This design was run with a modified .lib file in place of the original IHP SG13G2 PDK's. Gate delays, capacitances and power were changed (see the excerpt below), so these are not the results of the original IHP SG13G2. The PDK's .lef, .gds and wire RC files are unchanged.

## src/rtl/queue_pkg.sv

```systemverilog
// queue_pkg: widths and limits shared by the queue counter and the wait-time lookup
package queue_pkg;
  localparam int PW = 3;
  localparam int TW = 2;
  localparam int WW = 5;
  localparam int TSERVICE = 3;
  localparam int P_MAX = 7;
  localparam int T_MAX = 3;
endpackage

```

## src/rtl/wait_time_rom.sv

```systemverilog
// wait_time_rom: combinational wait estimate floor(TSERVICE*(pCount+tCount-1)/tCount), zero for empty queue or no tellers
module wait_time_rom #(
  parameter int TSERVICE = queue_pkg::TSERVICE,
  parameter int PW = queue_pkg::PW,
  parameter int TW = queue_pkg::TW,
  parameter int WW = queue_pkg::WW
) (
  input  logic [PW-1:0] pCount,
  input  logic [TW-1:0] tCount,
  output logic [WW-1:0] wTime
);
  localparam int NW = WW + TW + 1;
  logic [NW-1:0] num;
  // ceil-style numerator divided by teller count; the zero cases mask the divide
  always_comb begin
    num = NW'(TSERVICE) * (NW'(pCount) + NW'(tCount) - NW'(1));
    wTime = (pCount == '0 || tCount == '0) ? '0 : WW'(num / NW'(tCount));
  end
endmodule

```

## src/rtl/wait_time_lut.sv

```systemverilog
// wait_time_lut: registered wait-time lookup; define WAIT_TERR_EN to add the tErr illegal-teller flag
module wait_time_lut #(
  parameter int TSERVICE = queue_pkg::TSERVICE,
  parameter int PW = queue_pkg::PW,
  parameter int TW = queue_pkg::TW,
  parameter int WW = queue_pkg::WW
) (
  input  logic          clk,
  input  logic          reset,
  input  logic [PW-1:0] pCount,
  input  logic [TW-1:0] tCount,
`ifdef WAIT_TERR_EN
  output logic          tErr,
`endif
  output logic [WW-1:0] wTime
);
  logic [WW-1:0] romWait;
  wait_time_rom #(.TSERVICE(TSERVICE), .PW(PW), .TW(TW), .WW(WW)) rom (
    .pCount(pCount),
    .tCount(tCount),
    .wTime(romWait)
  );
  // one-cycle output register, reset wins
  always_ff @(posedge clk) wTime <= reset ? '0 : romWait;
`ifdef WAIT_TERR_EN
  // flag a non-empty queue with no open tellers
  always_ff @(posedge clk) tErr <= reset ? 1'b0 : (tCount == '0) && (pCount != '0);
`endif
endmodule

```

## config.mk

```make
export PLATFORM = ihp-sg13g2
export DESIGN_NAME = wait_time_lut
export DESIGN_NICKNAME = d
export VERILOG_FILES = /design/src/rtl/queue_pkg.sv /design/src/rtl/wait_time_rom.sv /design/src/rtl/wait_time_lut.sv
export SDC_FILE = /design/constraint.sdc
export NUM_CORES = 1
export LEC_CHECK = 0
export ABC_AREA = 1
export BUFFER_PORTS_ARGS = -buffer_cell sg13g2_buf_4
export CAP_MARGIN = 20
export CORE_AREA = 22 22 85 88
export CTS_BUF_LIST = sg13g2_buf_2 sg13g2_buf_4 sg13g2_buf_8
export CTS_CLUSTER_DIAMETER = 40
export DETAILED_ROUTE_END_ITERATION = 8
export DIE_AREA = 0 0 107 110
export GPL_ROUTABILITY_DRIVEN = 1
export LIB_FILES = /design/modified/sg13g2_stdcell_typ_1p20V_25C.lib
export PLACE_DENSITY = 0.49
export SLEW_MARGIN = 20
export SYNTH_ARGS = -nofsm -noshare
export SYNTH_HDL_FRONTEND = slang
export SYNTH_SLANG_ARGS = --single-unit
```

## constraint.sdc

```tcl
create_clock -name clk -period 1.3 [get_ports clk]
set_input_delay 0.065 -clock clk [delete_from_list [all_inputs] [get_ports clk]]
set_output_delay 0.065 -clock clk [all_outputs]
set_load 0.02 [all_outputs]
```

## ihp-sg13g2_excerpts/config.mk

```make
# From ihp-sg13g2/config.mk (excerpt)
# The design's config.mk overrides what is set with ?=.
export DONT_USE_CELLS += \
sg13g2_lgcp_1 \
sg13g2_sighold \
sg13g2_slgcp_1 \
sg13g2_dfrbp_2
export IO_PLACER_V ?= Metal2
export IO_PLACER_H ?= Metal3
export CORE_MARGIN ?= 17.5
export PLACE_DENSITY ?= 0.65
export MIN_ROUTING_LAYER    ?= Metal2
export MAX_ROUTING_LAYER    ?= Metal5
```

## ihp-sg13g2_excerpts/tech.lef

```lef
# From ihp-sg13g2/lef/sg13g2_tech.lef (excerpt)
LAYER Metal1
  TYPE ROUTING ;
  DIRECTION HORIZONTAL ;
  PITCH 0.42 ;
  WIDTH 0.16 ;
END Metal1
LAYER Metal2
  TYPE ROUTING ;
  DIRECTION VERTICAL ;
  PITCH 0.48 ;
  WIDTH 0.20 ;
END Metal2
LAYER Metal3
  TYPE ROUTING ;
  DIRECTION HORIZONTAL ;
  PITCH 0.42 ;
  WIDTH 0.20 ;
END Metal3
LAYER Metal4
  TYPE ROUTING ;
  DIRECTION VERTICAL ;
  PITCH 0.48 ;
  WIDTH 0.20 ;
END Metal4
LAYER Metal5
  TYPE ROUTING ;
  DIRECTION HORIZONTAL ;
  PITCH 0.42 ;
  WIDTH 0.20 ;
END Metal5
# From ihp-sg13g2/lef/sg13g2_stdcell.lef (excerpt)
SITE CoreSite
  CLASS CORE ;
  SIZE 0.48 BY 3.78 ;
END CoreSite
```

## ihp-sg13g2_excerpts/setRC.tcl

```tcl
# From ihp-sg13g2/setRC.tcl (excerpt)
# Resistance in kohm and capacitance in pF, per um of wire. Final timing uses extracted values instead.
set_layer_rc -layer Metal2 -resistance 2.53519E-03 -capacitance 1.69121E-04
set_layer_rc -layer Metal3 -resistance 1.54329E-03 -capacitance 1.82832E-04
set_layer_rc -layer Metal4 -resistance 6.31424E-04 -capacitance 1.66454E-04
set_layer_rc -layer Metal5 -resistance 6.84051E-04 -capacitance 8.57431E-05
set_wire_rc -signal -resistance 2.07259E-03 -capacitance 1.73072E-04
set_wire_rc -clock -resistance 2.48603E-03 -capacitance 1.44812E-04
```

## ihp-sg13g2_excerpts/modified/cells.lib

```liberty
/* Modified .lib (not the original IHP SG13G2 values) */
/* An excerpt, not the whole library; the values are the modified ones that the flow read. Cells:
   for some kinds of gate, the type with the most total area after synthesis of the first run. It
   also covers part of the worst setup path after layout of the first run. Delay tables are given
   for some arcs of that path, cut to the rows and columns near its slews and loads. Of an arc's
   conditions, only those that set its delay on the path are kept. Further tables are examples, with
   their first few index points only. Other cells, attributes and tables are omitted. */
/* /design/modified/sg13g2_stdcell_typ_1p20V_25C.lib (modified) */
library (sg13g2_stdcell_typ_1p20V_25C) {
  delay_model : table_lookup;
  capacitive_load_unit (1,pf);
  leakage_power_unit : "1pW";
  time_unit : "1ns";
  voltage_unit : "1V";
  nom_voltage : 1.2;
  power_lut_template (POWER_7x7ds1) {
    variable_1 : input_transition_time;
    variable_2 : total_output_net_capacitance;
  }
  lu_table_template (TIMING_DELAY_7x7ds1) {
    variable_1 : input_net_transition;
    variable_2 : total_output_net_capacitance;
  }
  power_lut_template (passive_POWER_7x1ds1) {
    variable_1 : input_transition_time;
  }
  cell (sg13g2_a21oi_1) {
    area : 9.072;
    cell_leakage_power : 83.5682;
    pin (Y) {
      direction : "output";
      function : "!((A1*A2)+B1)";
      timing () {
        related_pin : "A1";
        timing_sense : negative_unate;
        timing_type : combinational;
        cell_rise (TIMING_DELAY_7x7ds1) {
          index_1 ("0.0186, 0.0966, 0.174");
          index_2 ("0.001, 0.0234, 0.039");
          values ( \
            "0.0431574, 0.164407, 0.247237", \
            "0.066836, 0.194269, 0.277489", \
            "0.0797977, 0.219376, 0.303655" \
          );
        }
      }
    }
    pin (A1) {
      direction : "input";
      capacitance : 0.00241114;
    }
    pin (A2) {
      direction : "input";
      capacitance : 0.00243959;
    }
    pin (B1) {
      direction : "input";
      capacitance : 0.00230263;
    }
  }
  cell (sg13g2_and3_1) {
    area : 12.7008;
    cell_leakage_power : 102.663;
    pin (X) {
      direction : "output";
      function : "(A*B*C)";
      timing () {
        related_pin : "A";
        timing_sense : positive_unate;
        timing_type : combinational;
        cell_rise (TIMING_DELAY_7x7ds1) {
          index_1 ("0.0186, 0.0966, 0.174");
          index_2 ("0.001, 0.0234");
          values ( \
            "0.0746173, 0.137372", \
            "0.101011, 0.164189", \
            "0.120225, 0.184677" \
          );
        }
      }
    }
    pin (A) {
      direction : "input";
      capacitance : 0.00225679;
    }
    pin (B) {
      direction : "input";
      capacitance : 0.00223782;
    }
    pin (C) {
      direction : "input";
      capacitance : 0.00224501;
    }
  }
  cell (sg13g2_buf_4) {
    area : 14.5152;
    pin (X) {
      direction : "output";
      function : "A";
      timing () {
        related_pin : "A";
        timing_sense : positive_unate;
        timing_type : combinational;
        cell_fall (TIMING_DELAY_7x7ds1) {
          index_1 ("0.0186, 0.0966");
          index_2 ("0.001, 0.0936");
          values ( \
            "0.0343445, 0.0696553", \
            "0.0549148, 0.0907803" \
          );
        }
      }
    }
    pin (A) {
      direction : "input";
      capacitance : 0.00362811;
    }
  }
  cell (sg13g2_dfrbpq_1) {
    area : 48.9888;
    cell_leakage_power : 433.939;
    pin (Q) {
      direction : "output";
      function : "IQ";
      timing () {
        related_pin : "CLK";
        timing_sense : non_unate;
        timing_type : rising_edge;
        cell_rise (TIMING_DELAY_7x7ds1) {
          index_1 ("0.0186, 0.0966");
          index_2 ("0.001, 0.0234, 0.039");
          values ( \
            "0.151623, 0.214909, 0.256926", \
            "0.188067, 0.251911, 0.29404" \
          );
        }
      }
    }
    pin (CLK) {
      direction : "input";
      capacitance : 0.00232653;
      internal_power () {
        rise_power (passive_POWER_7x1ds1) {
          index_1 ("0.0186, 0.0966");
          values ( \
            "0.00916884, 0.00884821" \
          );
        }
      }
    }
    pin (D) {
      direction : "input";
      capacitance : 0.00119248;
    }
    pin (RESET_B) {
      direction : "input";
      capacitance : 0.00427279;
    }
    ff (IQ,IQN) {
      clear : "RESET_B'";
      clocked_on : "CLK";
      next_state : "D";
    }
  }
  cell (sg13g2_inv_1) {
    area : 5.4432;
    cell_leakage_power : 43.4722;
    pin (Y) {
      direction : "output";
      function : "!(A)";
    }
    pin (A) {
      direction : "input";
      capacitance : 0.00246601;
    }
  }
  cell (sg13g2_inv_2) {
    area : 7.2576;
    pin (Y) {
      direction : "output";
      function : "!(A)";
      timing () {
        related_pin : "A";
        timing_sense : negative_unate;
        timing_type : combinational;
        cell_fall (TIMING_DELAY_7x7ds1) {
          index_1 ("0.0186, 0.0966, 0.174");
          index_2 ("0.001, 0.0468");
          values ( \
            "0.0160916, 0.0666502", \
            "0.0318228, 0.109042", \
            "0.0399548, 0.140607" \
          );
        }
      }
    }
    pin (A) {
      direction : "input";
      capacitance : 0.0048804;
    }
  }
  cell (sg13g2_nand2_1) {
    area : 7.2576;
    cell_leakage_power : 60.9342;
    pin (Y) {
      direction : "output";
      function : "!(A*B)";
      timing () {
        related_pin : "B";
        timing_sense : negative_unate;
        timing_type : combinational;
        cell_fall (TIMING_DELAY_7x7ds1) {
          index_1 ("0.0186, 0.0966");
          index_2 ("0.001, 0.0234");
          values ( \
            "0.0178811, 0.0653693", \
            "0.0304441, 0.0841806" \
          );
        }
      }
      internal_power () {
        related_pin : "B";
        rise_power (POWER_7x7ds1) {
          index_1 ("0.0186, 0.0966");
          index_2 ("0.001, 0.0234");
          values ( \
            "0.00117007, 0.00125857", \
            "0.00107857, 0.00117692" \
          );
        }
      }
    }
    pin (A) {
      direction : "input";
      capacitance : 0.0024819;
    }
    pin (B) {
      direction : "input";
      capacitance : 0.00256118;
    }
  }
  cell (sg13g2_nor2b_1) {
    area : 9.072;
    cell_leakage_power : 74.2471;
    pin (Y) {
      direction : "output";
      function : "!(A+!B_N)";
      timing () {
        related_pin : "A";
        timing_sense : negative_unate;
        timing_type : combinational;
        cell_fall (TIMING_DELAY_7x7ds1) {
          index_1 ("0.0186, 0.0966");
          index_2 ("0.001, 0.0234");
          values ( \
            "0.0135562, 0.0457017", \
            "0.0267091, 0.0742686" \
          );
        }
      }
      internal_power () {
        related_pin : "B_N";
        rise_power (POWER_7x7ds1) {
          index_1 ("0.0186, 0.0966, 0.174");
          index_2 ("0.001, 0.0234, 0.039");
          values ( \
            "0.00235755, 0.00244793, 0.00244148", \
            "0.00230372, 0.0024194, 0.00247002", \
            "0.0022857, 0.00239195, 0.00239564" \
          );
        }
      }
    }
    pin (A) {
      direction : "input";
      capacitance : 0.00216338;
    }
    pin (B_N) {
      direction : "input";
      capacitance : 0.00167679;
    }
  }
  cell (sg13g2_o21ai_1) {
    area : 9.072;
    cell_leakage_power : 59.5208;
    pin (Y) {
      direction : "output";
      function : "!((A1+A2)*B1)";
      timing () {
        related_pin : "A1";
        timing_sense : negative_unate;
        timing_type : combinational;
        cell_rise (TIMING_DELAY_7x7ds1) {
          index_1 ("0.0186, 0.0966");
          index_2 ("0.001, 0.0234, 0.039");
          values ( \
            "0.0641678, 0.214682, 0.317745", \
            "0.0915344, 0.245791, 0.349125" \
          );
        }
      }
    }
    pin (A1) {
      direction : "input";
      capacitance : 0.00306811;
    }
    pin (A2) {
      direction : "input";
      capacitance : 0.00303995;
    }
    pin (B1) {
      direction : "input";
      capacitance : 0.00292076;
    }
  }
  cell (sg13g2_tiehi) {
    area : 7.2576;
    cell_leakage_power : 31.9364;
    pin (L_HI) {
      direction : "output";
      function : "1";
    }
  }
  cell (sg13g2_xnor2_1) {
    area : 14.5152;
    cell_leakage_power : 130.494;
    pin (Y) {
      direction : "output";
      function : "!(A^B)";
    }
    pin (A) {
      direction : "input";
      capacitance : 0.00421634;
    }
    pin (B) {
      direction : "input";
      capacitance : 0.00381623;
    }
  }
  cell (sg13g2_xor2_1) {
    area : 14.5152;
    pin (X) {
      direction : "output";
      function : "(A^B)";
      timing () {
        related_pin : "A";
        timing_sense : positive_unate;
        timing_type : combinational;
        when : "!B";
        cell_fall (TIMING_DELAY_7x7ds1) {
          index_1 ("0.0186, 0.0966, 0.174");
          index_2 ("0.001, 0.0234");
          values ( \
            "0.0534707, 0.0910059", \
            "0.071115, 0.109269", \
            "0.082974, 0.122185" \
          );
        }
      }
    }
    pin (A) {
      direction : "input";
      capacitance : 0.00430895;
    }
    pin (B) {
      direction : "input";
      capacitance : 0.00385171;
    }
  }
}
```

(results with the modified .lib)
* Cells and area after synthesis of the first run, for the excerpt's cell types *
cells by type
  library cell     number  total area (µm²)
  dfrbpq_1         5       244.9
  nand2_1          29      210.5
  nor2b_1          6       54.4
  xnor2_1          2       29.0
  xor2_1           2       29.0
  inv_1            5       27.2
  o21ai_1          3       27.2
  inv_2            3       21.8
  and3_1           1       12.7
  a21oi_1          1       9.1
  tiehi            1       7.3
  other types (9)  25      243.1
  all cells        83      916.3

* Slew, load and delay along the final worst setup path of the first run *
Loads are pin plus wire capacitance. Wire resistance can move a delay away from a plain table lookup.

start of the path
  path kind = in2reg
  arrival at the input port = 0.0650 ns

arc by arc
  library cell  timing arc  transitions  input wire delay (ns)  slew at the input (ns)  fanout  output load (pF)  arc delay (ns)  arrival at the output (ns)
  buf_4         A->X        fall->fall   0.0001                 0.0002                  2       0.0082            0.0322          0.0973
  buf_1         A->X        fall->fall   0.0001                 0.0114                  8       0.0344            0.0708          0.1682
  xor2_1        A->X        fall->fall   0.0002                 0.0614                  2       0.0057            0.0711          0.2394
  nand2b_2      A_N->Y      fall->fall   0.0000                 0.0351                  5       0.0225            0.0718          0.3112
  xor2_1        B->X        fall->fall   0.0004                 0.0402                  1       0.0029            0.0578          0.3694
  nor2b_1       A->Y        fall->rise   0.0000                 0.0252                  2       0.0083            0.0501          0.4195
  nor2b_1       A->Y        rise->fall   0.0001                 0.0524                  1       0.0046            0.0256          0.4451
  nor2_1        B->Y        fall->rise   0.0000                 0.0176                  1       0.0036            0.0315          0.4766
  nand2_1       B->Y        rise->fall   0.0000                 0.0292                  2       0.0063            0.0309          0.5076
  nand2_1       A->Y        fall->rise   0.0000                 0.0237                  2       0.0058            0.0195          0.5271
  nand2_1       A->Y        rise->fall   0.0000                 0.0180                  1       0.0054            0.0248          0.5519
  nand2_2       A->Y        fall->rise   0.0000                 0.0243                  2       0.0104            0.0182          0.5702
  inv_2         A->Y        rise->fall   0.0001                 0.0194                  1       0.0046            0.0202          0.5904
  nor2_2        B->Y        fall->rise   0.0000                 0.0123                  2       0.0078            0.0308          0.6212
  nor2b_2       A->Y        rise->fall   0.0000                 0.0304                  1       0.0050            0.0175          0.6388
  nor2_2        A->Y        fall->rise   0.0000                 0.0162                  1       0.0054            0.0321          0.6709
  nor2b_2       A->Y        rise->fall   0.0001                 0.0248                  1       0.0017            0.0139          0.6849

at the end point
  arrival time = 0.6849 ns
  required time = 1.2642 ns
  setup slack = 0.5793 ns

(results with the modified .lib)
==> report_table.html, run 1 <==
<table>
<tr><th>Metric</th><th>Value</th></tr>
<tr><th colspan="2">Worst setup path</th></tr>
<tr><td>Signal arrival time at the worst endpoint</td><td>680 ps</td></tr>
<tr><td>Crit path required time</td><td>1260 ps</td></tr>
<tr><td>Capturing element type of the critical path</td><td>register</td></tr>
<tr><td>CP max FO</td><td>8</td></tr>
<tr><td>Type of the setup path with the least slack</td><td>input pin to register</td></tr>
<tr><td>Launching element type of the critical path</td><td>input pin</td></tr>
<tr><th colspan="2">Pwr</th></tr>
<tr><td>Leak pwr</td><td>102 nW</td></tr>
<tr><td>P per Cell Area</td><td>346 nW/um2</td></tr>
<tr><td>Max VDD drop</td><td>0.548 mV</td></tr>
<tr><th colspan="2">Synthesis</th></tr>
<tr><td>Sequential area share after synthesis</td><td>26.7%</td></tr>
<tr><td>Most common cell in the synthesized netlist</td><td>sg13g2_nand2_1</td></tr>
<tr><td>Yosys warning count</td><td>1</td></tr>
<tr><td>Area share of the largest cell type after synthesis</td><td>26.7%</td></tr>
<tr><td>Dominant cell type by area after synthesis</td><td>sg13g2_dfrbpq_1</td></tr>
<tr><td>List of most frequent post-synthesis cells</td><td>29 x sg13g2_nand2_1, 7 x sg13g2_nand3_1, 6 x sg13g2_nor2_1, 6 x sg13g2_nor2b_1</td></tr>
<tr><td>Mean post-synth cell area</td><td>11.0 um2</td></tr>
<tr><td>Area contributors post-synth</td><td>sg13g2_dfrbpq_1 27%, sg13g2_nand2_1 23%, sg13g2_nand3_1 6.9%, sg13g2_nor2b_1 5.9%, sg13g2_nor2_1 4.8%</td></tr>
<tr><td>Flip-flop and latch count after synthesis</td><td>5</td></tr>
<tr><td>Count of mapped cells out of synthesis</td><td>83</td></tr>
<tr><td>Cell variety after synth</td><td>20</td></tr>
<tr><td>Flip-flop cell with the highest count after synthesis</td><td>sg13g2_dfrbpq_1</td></tr>
<tr><td>Mapped cell area</td><td>916 um2</td></tr>
<tr><th colspan="2">Cells and area</th></tr>
<tr><td>Finished Layout Cells</td><td>103</td></tr>
<tr><td>Net count reported at finish</td><td>111</td></tr>
<tr><td>Largest register FFs</td><td>5</td></tr>
<tr><td>Largest register by flop count</td><td>wTime</td></tr>
<tr><td>Number of fill cells in the layout</td><td>296</td></tr>
<tr><td>Area delta synth-&gt;final</td><td>25.0%</td></tr>
<tr><td>Number of inserted diodes</td><td>0</td></tr>
<tr><td>Proportion of layout cells with a drive suffix above 1</td><td>25.2%</td></tr>
<tr><td>Largest regs</td><td>wTime: 5 flops</td></tr>
<tr><td>Multi-input logic area</td><td>604 um2</td></tr>
<tr><td>Total area of sequential cells</td><td>245 um2</td></tr>
<tr><th colspan="2">Route</th></tr>
<tr><td>Remaining number of nets flagged by the antenna check after routing</td><td>0</td></tr>
<tr><td>First DRT Iteration DRCs</td><td>21</td></tr>
<tr><td>Vias post-DR</td><td>496</td></tr>
<tr><td>DR WL/cell</td><td>16.2 um</td></tr>
<tr><td>Remaining DRCs</td><td>0</td></tr>
<tr><td>Average vias per placed instance</td><td>4.82</td></tr>
<tr><td>Final routed wirelength across all metal layers</td><td>1670 um</td></tr>
<tr><td>Metal2 wire length</td><td>824 um</td></tr>
<tr><td>Initial DRT Pass Iterations</td><td>4</td></tr>
<tr><td>Routed wl Metal3</td><td>845 um</td></tr>
<tr><td>Metal4 layer wire length in the routed design</td><td>0 um</td></tr>
<tr><th colspan="2">Global routing</th></tr>
<tr><td>Antenna violations before repair</td><td>0</td></tr>
<tr><td>Overall overflow remaining after global route</td><td>0</td></tr>
<tr><td>All-layer global routing usage</td><td>2.22%</td></tr>
<tr><td>Global-route wire length before repair</td><td>2850 um</td></tr>
<tr><td>Largest net degree at the start of global routing</td><td>9</td></tr>
<tr><td>Via count of the first global-routing pass</td><td>513</td></tr>
<tr><th colspan="2">CTS</th></tr>
<tr><td>Hold buffer count at cts</td><td>0</td></tr>
<tr><td>TritonCTS Buffers</td><td>3</td></tr>
<tr><td>Buffers inserted during post-CTS setup optimization</td><td>0</td></tr>
<tr><td>Clock sink count</td><td>5</td></tr>
<tr><td>Clock Tree Buf Depth</td><td>2</td></tr>
<tr><td>Clock tree root buffer cell</td><td>sg13g2_buf_2</td></tr>
<tr><td>CTS-repair resized insts</td><td>0</td></tr>
<tr><td>Reg clk slew, reported paths</td><td>20 ps</td></tr>
<tr><td>TritonCTS clock tree</td><td>built</td></tr>
<tr><td>Max H-tree Level</td><td>1</td></tr>
<tr><th colspan="2">Timing</th></tr>
<tr><td>Highest attainable clock frequency</td><td>1390 MHz</td></tr>
<tr><td>RSZ-0062 raised after global routing</td><td>false</td></tr>
<tr><td>Final total negative setup slack</td><td>0 ps</td></tr>
<tr><td>Time the worst path needs with I/O delays and setup</td><td>721 ps</td></tr>
<tr><td>Period utilization</td><td>55.4%</td></tr>
<tr><td>Worst relative slew slack</td><td>91.9%</td></tr>
<tr><td>Final Hold Fails</td><td>0</td></tr>
<tr><td>Number of max-fanout violations in the final report</td><td>0</td></tr>
<tr><td>Count of endpoints failing setup in the final report</td><td>0</td></tr>
<tr><td>Pin slew with the least headroom to its limit</td><td>204 ps</td></tr>
<tr><td>Final Max Tran Viols</td><td>0</td></tr>
<tr><th colspan="2">Placed design</th></tr>
<tr><td>Final weighted congestion in routability-driven placement</td><td>0.511</td></tr>
<tr><td>Post-DP HPWL</td><td>1440 um</td></tr>
<tr><td>Port Buffer Count</td><td>11</td></tr>
<tr><td>Cells after DPL</td><td>99</td></tr>
<tr><th colspan="2">Outcome</th></tr>
<tr><td>Run status</td><td>finished clean</td></tr>
<tr><th colspan="2">Floorplan</th></tr>
<tr><td>I/O Pins</td><td>12</td></tr>
<tr><td>Die width</td><td>107 um</td></tr>
<tr><td>Well Taps</td><td>0</td></tr>
<tr><td>Vertical die dimension</td><td>110 um</td></tr>
<tr><td>Number of standard-cell rows in the floorplan</td><td>17</td></tr>
<tr><td>Starting Density</td><td>22.7%</td></tr>
<tr><td>CORE AREA</td><td>4040 um2</td></tr>
<tr><td>Floorplan die area</td><td>11800 um2</td></tr>
<tr><th colspan="2">Min path</th></tr>
<tr><td>Hold WC Path Type</td><td>input pin to register</td></tr>
<tr><th colspan="2">Run</th></tr>
<tr><td>Count of max-cap constraint violations</td><td>0</td></tr>
</table>
## where the power goes
group          switching [mW]  internal (mW)
Sequential            0.00231          0.189
Combinational          0.0810         0.0506
Clock                  0.0341         0.0388
Total                   0.117          0.278
## final timing paths
kind / from / to / slack, ps / cells after the start
worst max-delay path: tCount[0] / wTime[0] / 580 / 17
worst min-delay path: tCount[1] / wTime[4] / 140 / 4
## per-stage QoR
| stage | area, um2 | setup slack [ps] | hold WS, ps | power [mW] | utilization (%) |
|---|---|---|---|---|---|
| global placement | 1110 | 503 | 219 | 0.325 | 27.5 |
| floorplan | 945 | 651 | 151 | 0.279 | - |
| global route | 1140 | 496 | 152 | 0.427 | 28.3 |
| finish | 1140 | 579 | 140 | 0.396 | 28.3 |
| detailed placement | 1110 | 494 | 219 | 0.325 | 27.5 |
| CTS | 1140 | 570 | 141 | 0.400 | 28.3 |
## cells by family (layout without fill, tap and decap cells)
kind of cell / after synthesis / in the layout / synth area share [%]
compound gates: 4 / 4 / 3.96
xor+xnor: 4 / 4 / 6.34
buf+inv: 9 / 25 / 6.53
flops: 5 / 5 / 26.7
other cells: 1 / 5 / 0.792
simple gates: 60 / 60 / 55.6
## layout by cell type (no fill, tap or decap), drive strengths merged
master,n
nand2,31
buf,15
inv,10
nor2,8
nor2b,8
nand3,7
dfrbpq,5
tiehi,5
o21ai,3
nand2b,3
xor2,2
xnor2,2
nor3,2
a21oi,1
and3,1
## layer usage
| layer | up-vias | track usage [%] | part of all wire [%] |
|---|---|---|---|
| Metal5 | - | 0 | 0 |
| Metal4 | 0 | 0 | 0 |
| Metal3 | 0 | 3.63 | 51 |
| Metal2 | 203 | 5.43 | 49 |
| Metal1 | 293 | - | - |
## area by class of cell
class / count / share of cell area [%]
timing repair buffer: 12 / 14.6
sequential: 5 / 21.4
clock inverter: 1 / 0.475
clock buffer: 3 / 2.38
inverter: 9 / 5.23
tie: 5 / 3.17
multi-input combinational: 68 / 52.8
## worst max-delay path, cell delays in order
cell,delay (ps)
sg13g2_buf_4,30
sg13g2_buf_1,70
sg13g2_xor2_1,70
sg13g2_nand2b_2,70
sg13g2_xor2_1,60
sg13g2_nor2b_1,50
sg13g2_nor2b_1,30
sg13g2_nor2_1,30
sg13g2_nand2_1,30
sg13g2_nand2_1,20
sg13g2_nand2_1,20
sg13g2_nand2_2,20
sg13g2_inv_2,20
sg13g2_nor2_2,30
sg13g2_nor2b_2,20
sg13g2_nor2_2,30
sg13g2_nor2b_2,10
No activity file was read; power rests on OpenSTA's default activity.
==> inputs of run 2 (changes only) <==
clock period = 0.8 ns   (was 1.3 ns; I/O delays follow)
(results with the modified .lib)
==> run 2 against run 1 <==
Compared with the run above: power is 64% higher; wire length is 1.5% lower; non-clock buffer count is 2 higher; clock-buffer cell count stayed put; critical path depth is 2 higher; sequential share of layout area is 0.27 points lower; combinational power is 65% higher; via count is 1.4% higher; final cell count is 1.9% higher; sequential power is 63% higher; first-iteration DRC count is 38% lower; critical endpoint unchanged.
==> report_table.html, run 2 (synthesis results as in run 1) <==
<table>
<tr><th>Metric</th><th>Value</th></tr>
<tr><th colspan="2">Outcome</th></tr>
<tr><td>Run status</td><td>finished clean</td></tr>
<tr><th colspan="2">Cells and area</th></tr>
<tr><td>Proportion of layout cells with a drive suffix above 1</td><td>24.8%</td></tr>
<tr><td>Largest register by flop count</td><td>wTime</td></tr>
<tr><td>Net count reported at finish</td><td>113</td></tr>
<tr><td>Multi-input logic area</td><td>604 um2</td></tr>
<tr><td>Final core utilization</td><td>28.7%</td></tr>
<tr><td>Number of fill cells in the layout</td><td>294</td></tr>
<tr><td>Area delta synth-&gt;final</td><td>26.5%</td></tr>
<tr><td>Number of inserted diodes</td><td>0</td></tr>
<tr><td>Largest register FFs</td><td>5</td></tr>
<tr><td>Largest regs</td><td>wTime: 5 flops</td></tr>
<tr><td>Most common cell after layout, fill and taps aside</td><td>sg13g2_nand2_1</td></tr>
<tr><td>Total area of sequential cells</td><td>245 um2</td></tr>
<tr><td>Most frequent cells in the layout</td><td>29 x sg13g2_nand2_1, 11 x sg13g2_buf_4, 7 x sg13g2_nand3_1</td></tr>
<tr><td>Finished Layout Cells</td><td>105</td></tr>
<tr><th colspan="2">Timing</th></tr>
<tr><td>RSZ-0062 raised after global routing</td><td>false</td></tr>
<tr><td>Count of endpoints failing setup in the final report</td><td>0</td></tr>
<tr><td>Pin slew with the least headroom to its limit</td><td>159 ps</td></tr>
<tr><td>Final Max Tran Viols</td><td>0</td></tr>
<tr><td>Worst relative slew slack</td><td>93.7%</td></tr>
<tr><td>Time the worst path needs with I/O delays and setup</td><td>674 ps</td></tr>
<tr><td>Final total negative setup slack</td><td>0 ps</td></tr>
<tr><td>Number of max-fanout violations in the final report</td><td>0</td></tr>
<tr><td>Final Hold Fails</td><td>0</td></tr>
<tr><td>Highest attainable clock frequency</td><td>1480 MHz</td></tr>
<tr><td>Post-route setup slack</td><td>126 ps</td></tr>
<tr><td>Period utilization</td><td>84.2%</td></tr>
<tr><th colspan="2">Worst setup path</th></tr>
<tr><td>Crit path required time</td><td>760 ps</td></tr>
<tr><td>Family of cells with the greatest summed delay on the critical path</td><td>simple AND/OR/NAND/NOR gates</td></tr>
<tr><td>Signal arrival time at the worst endpoint</td><td>640 ps</td></tr>
<tr><td>Most common cell type on the critical path</td><td>sg13g2_nand2_1</td></tr>
<tr><td>CP bufs+invs</td><td>3</td></tr>
<tr><td>Critical path's largest stage delay</td><td>60 ps</td></tr>
<tr><td>Launching element type of the critical path</td><td>input pin</td></tr>
<tr><td>Cell at the slowest stage of the critical path</td><td>sg13g2_nand3_1</td></tr>
<tr><td>CP max FO</td><td>5</td></tr>
<tr><td>Worst path cell trace</td><td>buf_4 &gt; inv_4 &gt; nand2b_2 &gt; nand3_1 &gt; nand2_1 &gt; nand2b_2 &gt; xor2_1 &gt; nor2b_1 &gt; nor2b_1 &gt; nor2_1 &gt; nand2_1 &gt; nand2_1 &gt; nand2_1 &gt; nand2_2 &gt; inv_2 &gt; nor2_2 &gt; nor2b_2 &gt; nor2_2 &gt; nor2b_2</td></tr>
<tr><td>Type of the setup path with the least slack</td><td>input pin to register</td></tr>
<tr><td>Capturing element type of the critical path</td><td>register</td></tr>
<tr><th colspan="2">Route</th></tr>
<tr><td>Metal4 layer wire length in the routed design</td><td>0 um</td></tr>
<tr><td>Vias post-DR</td><td>503</td></tr>
<tr><td>Routed wl Metal3</td><td>823 um</td></tr>
<tr><td>Remaining DRCs</td><td>0</td></tr>
<tr><td>Final routed wirelength across all metal layers</td><td>1650 um</td></tr>
<tr><td>First DRT Iteration DRCs</td><td>13</td></tr>
<tr><td>Metal2 wire length</td><td>822 um</td></tr>
<tr><td>Remaining number of nets flagged by the antenna check after routing</td><td>0</td></tr>
<tr><td>Initial DRT Pass Iterations</td><td>3</td></tr>
<tr><td>Average vias per placed instance</td><td>4.79</td></tr>
<tr><td>DR WL/cell</td><td>15.7 um</td></tr>
<tr><th colspan="2">CTS</th></tr>
<tr><td>TritonCTS Buffers</td><td>3</td></tr>
<tr><td>Clock tree root buffer cell</td><td>sg13g2_buf_2</td></tr>
<tr><td>TritonCTS clock tree</td><td>built</td></tr>
<tr><td>Reg clk slew, reported paths</td><td>20 ps</td></tr>
<tr><td>Clock Tree Buf Depth</td><td>2</td></tr>
<tr><td>Hold buffer count at cts</td><td>0</td></tr>
<tr><td>Clock sink count</td><td>5</td></tr>
<tr><td>Buffers inserted during post-CTS setup optimization</td><td>0</td></tr>
<tr><td>CTS-repair resized insts</td><td>0</td></tr>
<tr><td>Max H-tree Level</td><td>1</td></tr>
<tr><th colspan="2">Floorplan</th></tr>
<tr><td>Floorplan die area</td><td>11800 um2</td></tr>
<tr><td>Starting Density</td><td>22.7%</td></tr>
<tr><td>CORE AREA</td><td>4040 um2</td></tr>
<tr><td>Die width</td><td>107 um</td></tr>
<tr><td>I/O Pins</td><td>12</td></tr>
<tr><td>Vertical die dimension</td><td>110 um</td></tr>
<tr><td>Well Taps</td><td>0</td></tr>
<tr><td>Number of standard-cell rows in the floorplan</td><td>17</td></tr>
<tr><th colspan="2">Min path</th></tr>
<tr><td>Hold WC Path Type</td><td>input pin to register</td></tr>
<tr><th colspan="2">Pwr</th></tr>
<tr><td>P per Cell Area</td><td>559 nW/um2</td></tr>
<tr><td>Max VDD drop</td><td>1.86 mV</td></tr>
<tr><td>Leak pwr</td><td>102 nW</td></tr>
<tr><th colspan="2">Global routing</th></tr>
<tr><td>Via count of the first global-routing pass</td><td>542</td></tr>
<tr><td>Antenna violations before repair</td><td>0</td></tr>
<tr><td>All-layer global routing usage</td><td>2.24%</td></tr>
<tr><td>Overall overflow remaining after global route</td><td>0</td></tr>
<tr><td>Largest net degree at the start of global routing</td><td>8</td></tr>
<tr><td>Global-route wire length before repair</td><td>2910 um</td></tr>
<tr><th colspan="2">Placed design</th></tr>
<tr><td>Cells after DPL</td><td>101</td></tr>
<tr><td>Final weighted congestion in routability-driven placement</td><td>0.510</td></tr>
<tr><td>Post-DP HPWL</td><td>1440 um</td></tr>
<tr><td>Pre-CTS setup slack</td><td>45.3 ps</td></tr>
<tr><td>Port Buffer Count</td><td>11</td></tr>
<tr><th colspan="2">Run</th></tr>
<tr><td>Count of max-cap constraint violations</td><td>0</td></tr>
</table>
run 2: changes by cell type in the layout (fill, tap and decap cells not counted), sizes merged:
cell	before	now
buf	15	17
run 2: worst paths after layout:
| path | start | endpoint | cells past startpoint |
|---|---|---|---|
| worst max-delay path | tCount[1] | wTime[0] | 19 |
| worst min-delay path | tCount[1] | wTime[4] | 4 |
run 2: metal layers:
metal   global-route usage [%]  part of all wire [%]
Metal4                       0                     0
Metal2                    5.19                    50
Metal3                    3.89                    50
Metal5                       0                     0
run 2: tightest hold or removal path, stage by stage:
cell,delay [ps]
sg13g2_buf_4,40
sg13g2_inv_4,30
sg13g2_nand3_1,20
sg13g2_inv_1,20
run 2: stage by stage:
step	total power, mW	hold WS, ps	instance area, um2
floorplan	0.453	126	945
global placement	0.532	192	1130
detailed placement	0.532	186	1130
CTS	0.657	107	1160
global route	0.708	114	1160
finish	0.648	108	1160
run 2: layout make-up:
cell class                 count  share of cell area (%)
multi-input combinational     68                    52.1
inverter                       9                    5.16
clock inverter                 1                   0.469
timing repair buffer          14                    15.6
sequential                     5                    21.1
tie                            5                    3.13
clock buffer                   3                    2.35
run 2: where the power goes:
| group | total (mW) | switching, mW | internal (mW) |
|---|---|---|---|
| sequential | 0.311 | 0.00386 | 0.307 |
| combinational | 0.218 | 0.134 | 0.0843 |
| clock | 0.120 | 0.0563 | 0.0631 |
==> inputs of run 3 (changes only) <==
ABC_AREA = 0   (was 1)
PLACE_DENSITY = 0.38   (was 0.49)
(results with the modified .lib)
==> run 3 against run 2 <==
Compared with the run above: wire length shrank 29%; combinational power shrank 66%; non-clock buffer count shrank 2; clock power is essentially flat; hold slack lost 50 ps; die area is the same; first-iteration DRC count shrank 62%; utilization shrank 10 points; flip-flop and latch count is the same; final area shrank 36%; critical endpoint is now wTime[1]; largest cell class unchanged.
==> report_table.html, run 3 <==
<table>
<tr><th>Metric</th><th>Value</th></tr>
<tr><th colspan="2">Outcome</th></tr>
<tr><td>Run status</td><td>finished clean</td></tr>
<tr><th colspan="2">Global routing</th></tr>
<tr><td>Antenna violations before repair</td><td>0</td></tr>
<tr><td>All-layer global routing usage</td><td>1.56%</td></tr>
<tr><td>Overall overflow remaining after global route</td><td>0</td></tr>
<tr><td>Largest net degree at the start of global routing</td><td>9</td></tr>
<tr><td>Global-route wire length before repair</td><td>1810 um</td></tr>
<tr><td>Via count of the first global-routing pass</td><td>311</td></tr>
<tr><th colspan="2">Synthesis</th></tr>
<tr><td>Count of mapped cells out of synthesis</td><td>34</td></tr>
<tr><td>List of most frequent post-synthesis cells</td><td>6 x sg13g2_a21oi_1, 5 x sg13g2_dfrbpq_1, 3 x sg13g2_nand2_1, 3 x sg13g2_nand2b_1, 3 x sg13g2_o21ai_1</td></tr>
<tr><td>Yosys warning count</td><td>1</td></tr>
<tr><td>Cell variety after synth</td><td>17</td></tr>
<tr><td>Mean post-synth cell area</td><td>15.2 um2</td></tr>
<tr><td>Sequential area share after synthesis</td><td>47.5%</td></tr>
<tr><td>Flip-flop and latch count after synthesis</td><td>5</td></tr>
<tr><td>Dominant cell type by area after synthesis</td><td>sg13g2_dfrbpq_1</td></tr>
<tr><td>Area share of the largest cell type after synthesis</td><td>47.5%</td></tr>
<tr><td>Flip-flop cell with the highest count after synthesis</td><td>sg13g2_dfrbpq_1</td></tr>
<tr><td>Area contributors post-synth</td><td>sg13g2_dfrbpq_1 48%, sg13g2_a21oi_1 11%, sg13g2_nand2b_1 5.3%, sg13g2_o21ai_1 5.3%, sg13g2_nand3b_1 4.9%</td></tr>
<tr><td>Most common cell in the synthesized netlist</td><td>sg13g2_a21oi_1</td></tr>
<tr><td>Mapped cell area</td><td>515 um2</td></tr>
<tr><th colspan="2">Cells and area</th></tr>
<tr><td>Net count reported at finish</td><td>62</td></tr>
<tr><td>Total non-filler cell area in the finished layout</td><td>744 um2</td></tr>
<tr><td>Proportion of layout cells with a drive suffix above 1</td><td>27.8%</td></tr>
<tr><td>Largest register FFs</td><td>5</td></tr>
<tr><td>Most common cell after layout, fill and taps aside</td><td>sg13g2_buf_4</td></tr>
<tr><td>Largest register by flop count</td><td>wTime</td></tr>
<tr><td>Number of inserted diodes</td><td>0</td></tr>
<tr><td>Number of fill cells in the layout</td><td>304</td></tr>
<tr><td>Area delta synth-&gt;final</td><td>44.4%</td></tr>
<tr><td>Most frequent cells in the layout</td><td>11 x sg13g2_buf_4, 6 x sg13g2_a21oi_1, 5 x sg13g2_dfrbpq_1, 5 x sg13g2_tiehi</td></tr>
<tr><td>Largest regs</td><td>wTime: 5 flops</td></tr>
<tr><th colspan="2">Worst setup path</th></tr>
<tr><td>Type of the setup path with the least slack</td><td>input pin to register</td></tr>
<tr><td>CP max FO</td><td>8</td></tr>
<tr><td>Signal arrival time at the worst endpoint</td><td>360 ps</td></tr>
<tr><td>Launching element type of the critical path</td><td>input pin</td></tr>
<tr><td>Capturing element type of the critical path</td><td>register</td></tr>
<tr><td>Critical path startpoint</td><td>tCount[1]</td></tr>
<tr><td>Crit path required time</td><td>760 ps</td></tr>
<tr><th colspan="2">CTS</th></tr>
<tr><td>Clock Tree Buf Depth</td><td>2</td></tr>
<tr><td>Hold buffer count at cts</td><td>0</td></tr>
<tr><td>TritonCTS Buffers</td><td>3</td></tr>
<tr><td>Max H-tree Level</td><td>1</td></tr>
<tr><td>Clock sink count</td><td>5</td></tr>
<tr><td>Reg clk slew, reported paths</td><td>20 ps</td></tr>
<tr><td>Clock tree root buffer cell</td><td>sg13g2_buf_2</td></tr>
<tr><td>Buffers inserted during post-CTS setup optimization</td><td>0</td></tr>
<tr><td>CTS-repair resized insts</td><td>0</td></tr>
<tr><td>TritonCTS clock tree</td><td>built</td></tr>
<tr><th colspan="2">Pwr</th></tr>
<tr><td>P per Cell Area</td><td>659 nW/um2</td></tr>
<tr><td>Leak pwr</td><td>115 nW</td></tr>
<tr><td>Design Power</td><td>0.490 mW</td></tr>
<tr><td>Max VDD drop</td><td>0.473 mV</td></tr>
<tr><th colspan="2">Floorplan</th></tr>
<tr><td>Number of standard-cell rows in the floorplan</td><td>17</td></tr>
<tr><td>Vertical die dimension</td><td>110 um</td></tr>
<tr><td>Well Taps</td><td>0</td></tr>
<tr><td>CORE AREA</td><td>4040 um2</td></tr>
<tr><td>Floorplan die area</td><td>11800 um2</td></tr>
<tr><td>I/O Pins</td><td>12</td></tr>
<tr><td>Die width</td><td>107 um</td></tr>
<tr><td>Starting Density</td><td>12.8%</td></tr>
<tr><th colspan="2">Run</th></tr>
<tr><td>Count of max-cap constraint violations</td><td>0</td></tr>
<tr><th colspan="2">Route</th></tr>
<tr><td>DR WL/cell</td><td>21.8 um</td></tr>
<tr><td>Final routed wirelength across all metal layers</td><td>1180 um</td></tr>
<tr><td>Remaining DRCs</td><td>0</td></tr>
<tr><td>Average vias per placed instance</td><td>5.31</td></tr>
<tr><td>First DRT Iteration DRCs</td><td>5</td></tr>
<tr><td>Initial DRT Pass Iterations</td><td>2</td></tr>
<tr><td>Vias post-DR</td><td>287</td></tr>
<tr><td>Remaining number of nets flagged by the antenna check after routing</td><td>0</td></tr>
<tr><th colspan="2">Timing</th></tr>
<tr><td>RSZ-0062 raised after global routing</td><td>false</td></tr>
<tr><td>Count of endpoints failing setup in the final report</td><td>0</td></tr>
<tr><td>Post-route setup slack</td><td>406 ps</td></tr>
<tr><td>Final Hold Fails</td><td>0</td></tr>
<tr><td>Worst relative slew slack</td><td>95.8%</td></tr>
<tr><td>Number of max-fanout violations in the final report</td><td>0</td></tr>
<tr><td>Highest attainable clock frequency</td><td>2540 MHz</td></tr>
<tr><td>Pin slew with the least headroom to its limit</td><td>105 ps</td></tr>
<tr><td>Final-layout worst hold slack</td><td>58.1 ps</td></tr>
<tr><td>Final total negative setup slack</td><td>0 ps</td></tr>
<tr><td>Time the worst path needs with I/O delays and setup</td><td>394 ps</td></tr>
<tr><td>Period utilization</td><td>49.3%</td></tr>
<tr><td>Final Max Tran Viols</td><td>0</td></tr>
<tr><th colspan="2">Placed design</th></tr>
<tr><td>Port Buffer Count</td><td>11</td></tr>
<tr><td>Final weighted congestion in routability-driven placement</td><td>0.500</td></tr>
<tr><td>Pre-CTS setup slack</td><td>332 ps</td></tr>
<tr><td>Standard cell area after detailed placement</td><td>711 um2</td></tr>
<tr><td>Post-DP HPWL</td><td>895 um</td></tr>
<tr><th colspan="2">Min path</th></tr>
<tr><td>Hold WC Path Type</td><td>input pin to register</td></tr>
<tr><td>Worst hold start</td><td>reset</td></tr>
<tr><td>Depth of the worst hold-timing path</td><td>2</td></tr>
<tr><td>Worst-case hold path end point</td><td>wTime[1]</td></tr>
</table>
## run 3: cell count changes after synthesis, sizes merged, moves of 2 or more
cell    change
nor4        +2
a21oi       +5
xor2        -2
nor2        -7
nand3b      +2
nand2      -28
nand3       -6
nor2b       -8
inv         -7
## run 3: cell families (layout without fill, tap and decap cells)
kind of cell	Yosys count	in the layout	synth area share, %
simple gates	14	14	25.4
compound gates	11	11	20.4
flops	5	5	47.5
buf+inv	2	18	2.46
other cells	1	5	1.41
xor+xnor	1	1	2.82
## run 3: routing by layer
| metal | routed length [um] | share of wire [%] | track usage (%) |
|---|---|---|---|
| Metal2 | 435 | 37 | 3.06 |
| Metal3 | 739 | 63 | 3.15 |
| Metal4 | 0 | 0 | 0 |
| Metal5 | 0 | 0 | 0 |
## run 3: through the flow
| stage | cells | utilization (%) |
|---|---|---|
| 2_1_floorplan | 38 | - |
| 3_3_place_gp | 50 | 17.6 |
| 3_5_place_dp | 50 | 17.6 |
| 4_1_cts | 54 | 18.4 |
| 5_1_grt | 54 | 18.4 |
| 6_report | 54 | 18.4 |
## run 3: where the power goes
| part | switching [mW] | internal, mW | total [mW] |
|---|---|---|---|
| Combinational | 0.0414 | 0.0334 | 0.0748 |
| Sequential | 0.00218 | 0.294 | 0.297 |
| Clock | 0.0559 | 0.0631 | 0.119 |
| Total | 0.0995 | 0.391 | 0.490 |
## run 3: worst max path at each step
stage / cells after the start / end / slack (ps)
floorplan: 4 / wTime[1] / 450
global placement: 6 / wTime[1] / 330
detailed placement: 6 / wTime[1] / 330
CTS: 6 / wTime[1] / 410
global route: 6 / wTime[1] / 360
finish: 6 / wTime[1] / 410
## run 3: final cells by class
| type | count | area (um2) | area share (%) |
|---|---|---|---|
| clock inverters | 1 | 5.44 | 0.732 |
| clock buffers | 3 | 27.2 | 3.66 |
| flip-flops and latches | 5 | 245 | 32.9 |
| multi-input cells | 26 | 250 | 33.7 |
| inverters | 2 | 12.7 | 1.71 |
| repair buffers | 12 | 167 | 22.4 |
| tie cells | 5 | 36.3 | 4.88 |
## run 3: worst max-delay path, cell delays in order
cell            delay [ps]
sg13g2_buf_4            30
sg13g2_buf_1            60
sg13g2_or2_1            60
sg13g2_o21ai_1          70
sg13g2_a22oi_1          60
sg13g2_nor2_1           30
